===== config.mk =====
export PLATFORM = ihp-sg13g2
export DESIGN_NAME = dice_game_multi
export DESIGN_NICKNAME = d
export VERILOG_FILES = /design/src/rtl/dice_game_multi.sv
export SDC_FILE = /design/constraint.sdc
export NUM_CORES = 1
export LEC_CHECK = 0
export CAP_MARGIN = 30
export CORE_MARGIN = 18
export CORE_UTILIZATION = 25
export CTS_CLUSTER_DIAMETER = 80
export DETAILED_ROUTE_END_ITERATION = 16
export DONT_BUFFER_PORTS = 1
export GPL_TIMING_DRIVEN = 1
export PLACE_DENSITY = 0.41
export SYNTH_ARGS = -nofsm -noshare
export SYNTH_HDL_FRONTEND = slang
export SYNTH_SLANG_ARGS = --single-unit

===== constraint.sdc =====
create_clock -name clk -period 1.9 [get_ports clk]
set_input_delay 0.285 -clock clk [delete_from_list [all_inputs] [get_ports clk]]
set_output_delay 0.285 -clock clk [all_outputs]
set_load 0.01 [all_outputs]

===== src/rtl/dice_game_multi.sv =====
// rtl/dice_game_multi.sv - multi-player craps round/turn/score controller
// Optional point-phase roll limit enabled by defining DICE_ROLL_LIMIT_EN.
module dice_game_multi #(
    parameter  int SUM_W           = 4,
    parameter  int N_PLAYERS       = 2,
    parameter  int SCORE_W         = 8,
    parameter  int WIN_TARGET      = 5,
    parameter  int MAX_POINT_ROLLS = 8,
    localparam int PW              = (N_PLAYERS > 1) ? $clog2(N_PLAYERS) : 1,
    localparam int CNT_W           = $clog2(MAX_POINT_ROLLS + 1)
) (
    input  logic                         clk,
    input  logic                         rst_n,
    input  logic [SUM_W-1:0]             sum_i,
    input  logic                         rb_i,
    input  logic                         new_round_i,
    input  logic                         clr_scores_i,
    output logic                         roll_o,
    output logic                         win_o,
    output logic                         lose_o,
    output logic                         match_over_o,
    output logic [PW-1:0]                player_o,
    output logic [SUM_W-1:0]             point_o,
    output logic                         point_valid_o,
    output logic [CNT_W-1:0]             roll_cnt_o,
    output logic [N_PLAYERS*SCORE_W-1:0] scores_o
);

    typedef enum logic [2:0] {
        S_IDLE, S_COME, S_PWAIT, S_PROLL, S_WIN, S_LOSE, S_OVER
    } state_t;

    localparam logic [SUM_W-1:0]   C_2      = SUM_W'(2);
    localparam logic [SUM_W-1:0]   C_3      = SUM_W'(3);
    localparam logic [SUM_W-1:0]   C_7      = SUM_W'(7);
    localparam logic [SUM_W-1:0]   C_11     = SUM_W'(11);
    localparam logic [SUM_W-1:0]   C_12     = SUM_W'(12);
    localparam logic [CNT_W-1:0]   CNT_MAX  = {CNT_W{1'b1}};
    localparam logic [SCORE_W-1:0] SCR_MAX  = {SCORE_W{1'b1}};
    localparam logic [SCORE_W-1:0] TARGET   = SCORE_W'(WIN_TARGET);
    localparam logic [PW-1:0]      LAST_PLR = PW'(N_PLAYERS - 1);

    state_t                       r_state;
    state_t                       w_state_next;
    logic [PW-1:0]                r_player;
    logic [SUM_W-1:0]             r_point;
    logic [CNT_W-1:0]             r_roll_cnt;
    logic [N_PLAYERS*SCORE_W-1:0] r_scores;

    logic                         w_d7;
    logic                         w_d711;
    logic                         w_d2312;
    logic                         w_limit;
    logic [CNT_W-1:0]             w_cnt_next;
    logic [SCORE_W-1:0]           w_cur_score;
    logic [SCORE_W-1:0]           w_score_next;
    logic [PW-1:0]                w_player_next;
    logic                         w_clear;
    logic                         w_capture;
    logic                         w_cnt_inc;
    logic                         w_score_inc;
    logic                         w_advance;

    assign w_d7          = (sum_i == C_7);
    assign w_d711        = w_d7 || (sum_i == C_11);
    assign w_d2312       = (sum_i == C_2) || (sum_i == C_3) || (sum_i == C_12);
    assign w_cnt_next    = (r_roll_cnt == CNT_MAX) ? r_roll_cnt : r_roll_cnt + 1'b1;
    assign w_cur_score   = r_scores[int'(r_player)*SCORE_W +: SCORE_W];
    assign w_score_next  = (w_cur_score == SCR_MAX) ? w_cur_score : w_cur_score + 1'b1;
    assign w_player_next = (r_player == LAST_PLR) ? '0 : r_player + 1'b1;

`ifdef DICE_ROLL_LIMIT_EN
    assign w_limit = (w_cnt_next == CNT_W'(MAX_POINT_ROLLS));
`else
    assign w_limit = 1'b0;
`endif

    always_ff @(posedge clk or negedge rst_n) begin
        if (!rst_n) begin
            r_state <= S_IDLE;
        end else begin
            r_state <= w_state_next;
        end
    end

    always_comb begin
        w_state_next = r_state;
        w_clear      = 1'b0;
        w_capture    = 1'b0;
        w_cnt_inc    = 1'b0;
        w_score_inc  = 1'b0;
        w_advance    = 1'b0;
        case (r_state)
            S_IDLE: begin
                if (clr_scores_i) begin
                    w_clear = 1'b1;
                end else if (rb_i) begin
                    w_state_next = S_COME;
                end
            end
            S_COME: begin
                if (!rb_i) begin
                    if (w_d711) begin
                        w_state_next = S_WIN;
                        w_score_inc  = 1'b1;
                    end else if (w_d2312) begin
                        w_state_next = S_LOSE;
                    end else begin
                        w_state_next = S_PWAIT;
                        w_capture    = 1'b1;
                    end
                end
            end
            S_PWAIT: begin
                if (rb_i) begin
                    w_state_next = S_PROLL;
                end
            end
            S_PROLL: begin
                if (!rb_i) begin
                    w_cnt_inc = 1'b1;
                    // Matching the point outranks a 7 and the roll limit
                    if (sum_i == r_point) begin
                        w_state_next = S_WIN;
                        w_score_inc  = 1'b1;
                    end else if (w_d7 || w_limit) begin
                        w_state_next = S_LOSE;
                    end else begin
                        w_state_next = S_PWAIT;
                    end
                end
            end
            S_WIN: begin
                if (clr_scores_i) begin
                    w_clear = 1'b1;
                end else if (new_round_i) begin
                    if (w_cur_score == TARGET) begin
                        w_state_next = S_OVER;
                    end else begin
                        w_state_next = S_IDLE;
                        w_advance    = 1'b1;
                    end
                end
            end
            S_LOSE: begin
                if (clr_scores_i) begin
                    w_clear = 1'b1;
                end else if (new_round_i) begin
                    w_state_next = S_IDLE;
                    w_advance    = 1'b1;
                end
            end
            S_OVER: begin
                if (clr_scores_i) begin
                    w_clear = 1'b1;
                end
            end
            default: w_state_next = S_IDLE;
        endcase
        if (w_clear) begin
            w_state_next = S_IDLE;
        end
    end

    always_ff @(posedge clk or negedge rst_n) begin
        if (!rst_n) begin
            r_player   <= '0;
            r_point    <= '0;
            r_roll_cnt <= '0;
            r_scores   <= '0;
        end else if (w_clear) begin
            r_player   <= '0;
            r_roll_cnt <= '0;
            r_scores   <= '0;
        end else begin
            if (w_capture) begin
                r_point    <= sum_i;
                r_roll_cnt <= '0;
            end
            if (w_cnt_inc) begin
                r_roll_cnt <= w_cnt_next;
            end
            if (w_score_inc) begin
                r_scores[int'(r_player)*SCORE_W +: SCORE_W] <= w_score_next;
            end
            if (w_advance) begin
                r_player <= w_player_next;
            end
        end
    end

    assign roll_o        = rb_i && ((r_state == S_COME) || (r_state == S_PROLL));
    assign win_o         = (r_state == S_WIN);
    assign lose_o        = (r_state == S_LOSE);
    assign match_over_o  = (r_state == S_OVER);
    assign point_valid_o = (r_state == S_PWAIT) || (r_state == S_PROLL);
    assign player_o      = r_player;
    assign point_o       = r_point;
    assign roll_cnt_o    = r_roll_cnt;
    assign scores_o      = r_scores;

endmodule

# Word level (Yosys, flattened, before mapping)
# Index checks and enable logic that the tools add are counted.
totals:
  regBits: 28
  output_inout_bits: 30
op_classes:
  n_addsub: 4
  eq_ne: 26
  n_shift: 3
  muxes: 46
  bitwise_logic: 1
  n_reduce_logical: 14
op_table:
  columns: ["cell", "count"]
  rows:
  - ["$mux W3", 15]
  - ["$neg A4 Y33", 1]
  - ["$shift A8 B33 Y16 const A", 1]
  - ["$shiftx A8 B33 Y16", 1]
  - ["$mux W16", 2]
  - ["$pmux W3 S7", 1]
  - ["$mux W1", 20]
  - ["$ne A3 B3 Y1 const B", 6]
  - ["$bwmux W16", 1]
  - ["$mux W4", 4]
  - ["$shiftx A16 B5 Y8", 1]
  - ["$eq A4 B4 Y1 const B", 3]
  - ["$ne A3 B2 Y1 const B", 4]
  - ["$reduce_and A10 Y1", 1]
  - ["$eq A3 B3 Y1 const B", 3]
  - ["$add A8 B1 Y8 const B", 1]
  - ["$eq A4 B2 Y1 const B", 2]
  - ["$eq A8 B3 Y1 const B", 1]
  - ["$eq A8 B8 Y1 const B", 1]
  - ["$mux W8", 1]
  - ["$eq A3 B2 Y1 const B", 2]
  - ["$logic_or A1 B1 Y1", 5]
  - ["$add A4 B1 Y4 const B", 1]
  - ["$eq A4 B3 Y1 const B", 1]
  - ["12 further kinds", 15]

# Depth between registers and ports, before layout
depth:
  depth_word: 10
  depth_mapped: 8

# Worst setup path before layout
# OpenSTA, ideal clock, no wires.
synth_path:
  path_kind: "input port to flip-flop"
  start: "input sum_i[2]"
  end: "register r_scores[10], in the netlist scores_o[10]"
  setup_ns: 0.128
  arrival_time_ns: 1.130
  slack_ns: 0.642
  cell_stages: 7
  path_buffers: 2
  path_cell_list: "buf_8 xor2_1 nor4_2 a221oi_1 buf_4 nand2b_2 o21ai_1"
synth_via:
  elab_chain_cells: 6
synth_rtl:
  columns: ["item", "line_no", "text"]
  rows:
  - ["start: declaration", "14", "input logic [SUM_W-1:0] sum_i,"]
  - ["$eq A4 B3 Y1 or $eq A4 B4 Y1 (tied branches)", "64, 65", null]
  - ["$logic_or A1 B1 Y1", "65", "assign w_d711 = w_d7 || (sum_i == C_11);"]
  - ["$mux W1", "103", "if (w_d711) begin"]
  - ["$mux W1", "102", "if (!rb_i) begin"]
  - ["$pmux W1 S2 (*)", "93", "case (r_state)"]
  - ["$reduce_bool A2 Y1 (no source line) (*)", null, null]
  - ["end signal: indexed assignment", "184", "r_scores[int'(r_player)*SCORE_W +: SCORE_W] <= w_score_next;"]
  - ["end: declaration", "48", "logic [N_PLAYERS*SCORE_W-1:0] r_scores;"]
# Every way passes the cells marked *; elsewhere a longest branch is shown, timed or not.
# A chain may end at the register's enable or synchronous reset.

# Worst setup path in the final report
layout_path:
  start: "register r_state[1]"
  end: "register r_scores[15], in the netlist scores_o[15]"
layout_via:
  elab_chain_cells: 4
layout_rtl:
  columns: ["item", "line_no", "text"]
  rows:
  - ["start: declaration", "43", "state_t r_state;"]
  - ["start signal: assignment", "82", "r_state <= w_state_next;"]
  - ["$eq A3 B3 Y1 or $logic_not A3 Y1 (tied branches)", "93", null]
  - ["$reduce_or A4 Y1 (no source line)", null, null]
  - ["$mux W1", null, null]
  - ["$mux W16 or $reduce_bool A2 Y1 (tied branches)", null, null]
# Parallel ways exist; a longest one is shown, timed or not.

==> impl_metrics.py <==
metrics = {
    "setup_path": {
        "slowest_stage": "a221oi_1",
        "reg2reg_slack_ns": 0.38,
        "slowest_delay_ns": 0.47,
        "cp_common_cell": "o21ai_1",
        "crit_required_ns": 1.98,
        "crit_path_start_kind": "flop",
        "path_cells": "nand2b_1, o21ai_1, a221oi_1, buf_1, or3_1, o21ai_1",
        "crit_path_max_fanout": 8,
        "crit_type": "flop to flop",
        "arrival_ns": 1.61,
        "cp-end-kind": "flop",
    },
    "yosys": {
        "yosysUniqueCellTypes": 31,
        "synth_cells": 220,
        "synth.avg_cell_area_sq_um": 15.2,
        "synth_warnings": 1,
        "syn-cell-area_sq_um": 3330,
        "synth_fp_nets": 229,
        "synthFlopType": "dfrbpq_1",
        "synth_seq_area_share": 0.411,
        "yosys_register_bits": 28,
    },
    "clocking": {
        "cts.reportedPaths.clkPinSlew_ns": 0.05,
        "htree_levels": 2,
        "cts_buffer_depth": 2,
        "cts_made_buffers": 5,
        "insertion_delay_ns": 0.20,
        "postCtsResizedCells": 0,
        "cts_setup_buffers": 0,
        "ctsHoldBuffers": 0,
        "numClockSinks": 28,
        "clock-root-buffer": "buf_4",
        "cts_tree": "built",
    },
    "placed_design": {
        "portBuffers": 0,
        "placed_area_sq_um": 3310,
        "hpwl_microns": 5870,
        "pre_cts_slack_ns": 0.384,
        "gp_congestion": 0.475,
    },
    "grt": {
        "grt_pass1_wl_microns": 12100,
        "track_usage": 0.0471,
        "grt_start_max_net_pins": 29,
        "overflow": 0,
        "antenna_found_initial": 0,
        "grt_pass1_vias": 1668,
    },
    "timing": {
        "max_freq_mhz": 656,
        "tightest_slew_ns": 0.544,
        "fanout_violations": 0,
        "slew_headroom": 0.783,
        "holdWs_ns": 0.181,
        "fin_crit_sh": 0.802,
        "skew_ns": 0.00390,
        "hold_viol": 0,
        "finalCriticalPeriod_ns": 1.52,
        "setup_ws_ns": 0.376,
        "setup_viol_count_final": 0,
        "finalSetupTns_ns": 0,
        "slew_violations": 0,
        "rsz0062_at_grt": "no",
    },
    "floorplanning": {
        "initial_core_util": 0.255,
        "floorplan.tapcells": 0,
        "core-area_sq_um": 13100,
        "fp.dieArea_sq_um": 23000,
        "die_width_microns": 151,
        "ios": 39,
        "die_h_microns": 151,
        "num_rows": 30,
    },
    "power_and_ir_drop": {
        "pwr-share-seq": 0.564,
        "irDropWorstVdd_uv": 4740,
        "switchingPower_uw": 806,
        "p_int_mw": 1.53,
        "swShare": 0.345,
        "power.density_nw_per_um2": 689,
        "power.leakage_nw": 614,
        "p_clk_frac": 0.099,
        "combPwrFrac": 0.338,
    },
    "route": {
        "vias_per_cell": 6.93,
        "vias": 1595,
        "wl_per_cell_microns": 33.4,
        "antenna_left": 0,
        "wirelength_microns": 7680,
        "drc": 0,
        "dr.pass1.iters": 4,
        "drt_iter0_markers": 110,
    },
    "hold_path": {
        "min_path_type": "primary input to asynchronous set/reset pin",
    },
    "final_layout": {
        "area_growth_pct": 1.52,
        "layout-drive-gt1-share": 0.0522,
        "fin_area_sq_um": 3390,
        "nFillCells": 909,
        "num-nets-final": 241,
        "antenna_cells": 0,
    },
    "outcome": {
        "status": "completed",
    },
    "flow_run": {
        "cap_violations": 0,
    },
}
[cells in the final DEF, fill, tap and decap left out, drive strengths merged, types with 6 or more instances in the layout]
master / synthesis / final
dfrbpq: 28 / 28
buf: 10 / 20
inv: 14 / 14
a21oi: 13 / 13
o21ai: 47 / 47
nor2b: 6 / 6
nand2b: 6 / 6
mux2: 14 / 14
xor2: 6 / 6
nand2: 14 / 14
nor2: 16 / 16
a22oi: 7 / 7
[worst max-delay path: cells and delay by family, from the launching register on]
kind / cells / cell delay [ns]
buffers and inverters: 1 / 0.23
AND/OR/NAND/NOR: 2 / 0.29
AO/OA/AOI/OAI: 3 / 0.63
flip-flops: 1 / 0.26
[Yosys cell counts, drive strengths merged, types with 5 or more instances]
master   n  share of area
o21ai   47           0.13
dfrbpq  28           0.41
nor2    16          0.035
inv     14          0.023
mux2    14          0.076
nand2   14          0.030
a21oi   13          0.039
buf     10          0.040
a22oi    7          0.023
nand2b   6          0.020
nor2b    6          0.016
xor2     6          0.026
and2     5          0.014
nor3     5          0.016
nor4     5          0.020
[layer usage]
metal | track usage | up-vias | routed length (microns)
Metal5 | 0 | - | 0
Metal4 | 0 | 0 | 38
Metal3 | 0.0761 | 13 | 3590
Metal2 | 0.117 | 759 | 4050
Metal1 | - | 823 | -
[final timing paths]
path / end / cells after the start / from
worst max-delay path: scores_o[15]$_DFFE_PN0P_ / 6 / r_state[1]$_DFFE_PN0P_
worst min-delay path: scores_o[5]$_DFFE_PN0P_ / 0 / rst_n
worst max register to register: scores_o[15]$_DFFE_PN0P_ / 6 / r_state[1]$_DFFE_PN0P_
worst min register to register: roll_cnt_o[1]$_DFFE_PN0P_ / 2 / roll_cnt_o[1]$_DFFE_PN0P_
max in group asynchronous: roll_cnt_o[3]$_DFFE_PN0P_ / 0 / rst_n
min in group clk: point_o[0]$_DFFE_PN0P_ / 1 / sum_i[0]
[power groups by stage]
stage | registers, mW | clock network, mW | logic (mW)
2_1_floorplan | 1.26 | 0 | 0.639
3_3_place_gp | 1.34 | 0 | 0.794
3_5_place_dp | 1.34 | 0 | 0.788
4_1_cts | 1.33 | 0.239 | 0.794
5_1_grt | 1.35 | 0.260 | 0.897
6_report | 1.32 | 0.230 | 0.788
[layout make-up]
type,count,area (sq um),share of cell area
repair buffers,15,111,0.0327
multi-input cells,168,1750,0.518
inverters,14,76.2,0.0225
clock buffers,5,72.6,0.0214
flip-flops and latches,28,1370,0.405
[logic make-up (layout without fill, tap and decap cells)]
logic type | Yosys count | in the layout | synth area share
compound gates | 74 | 74 | 0.218
mux | 14 | 14 | 0.0762
simple gates | 73 | 73 | 0.202
buf+inv | 24 | 34 | 0.0626
flops | 28 | 28 | 0.411
xor+xnor | 7 | 7 | 0.0305
[registers in the layout, summed over array words and instances, names as in the netlist]
signal      flops
player_o        1
r_state         3
scores_o       16
point_o         4
roll_cnt_o      4
[per-stage QoR]
step / utilization / total power [mW] / instances
detailed placement: 0.254 / 2.13 / 225
finish: 0.259 / 2.33 / 230
global placement: 0.254 / 2.14 / 225
CTS: 0.259 / 2.36 / 230
floorplan: - / 1.90 / 220
global route: 0.259 / 2.51 / 230
(Power assumes the default switching activity.)
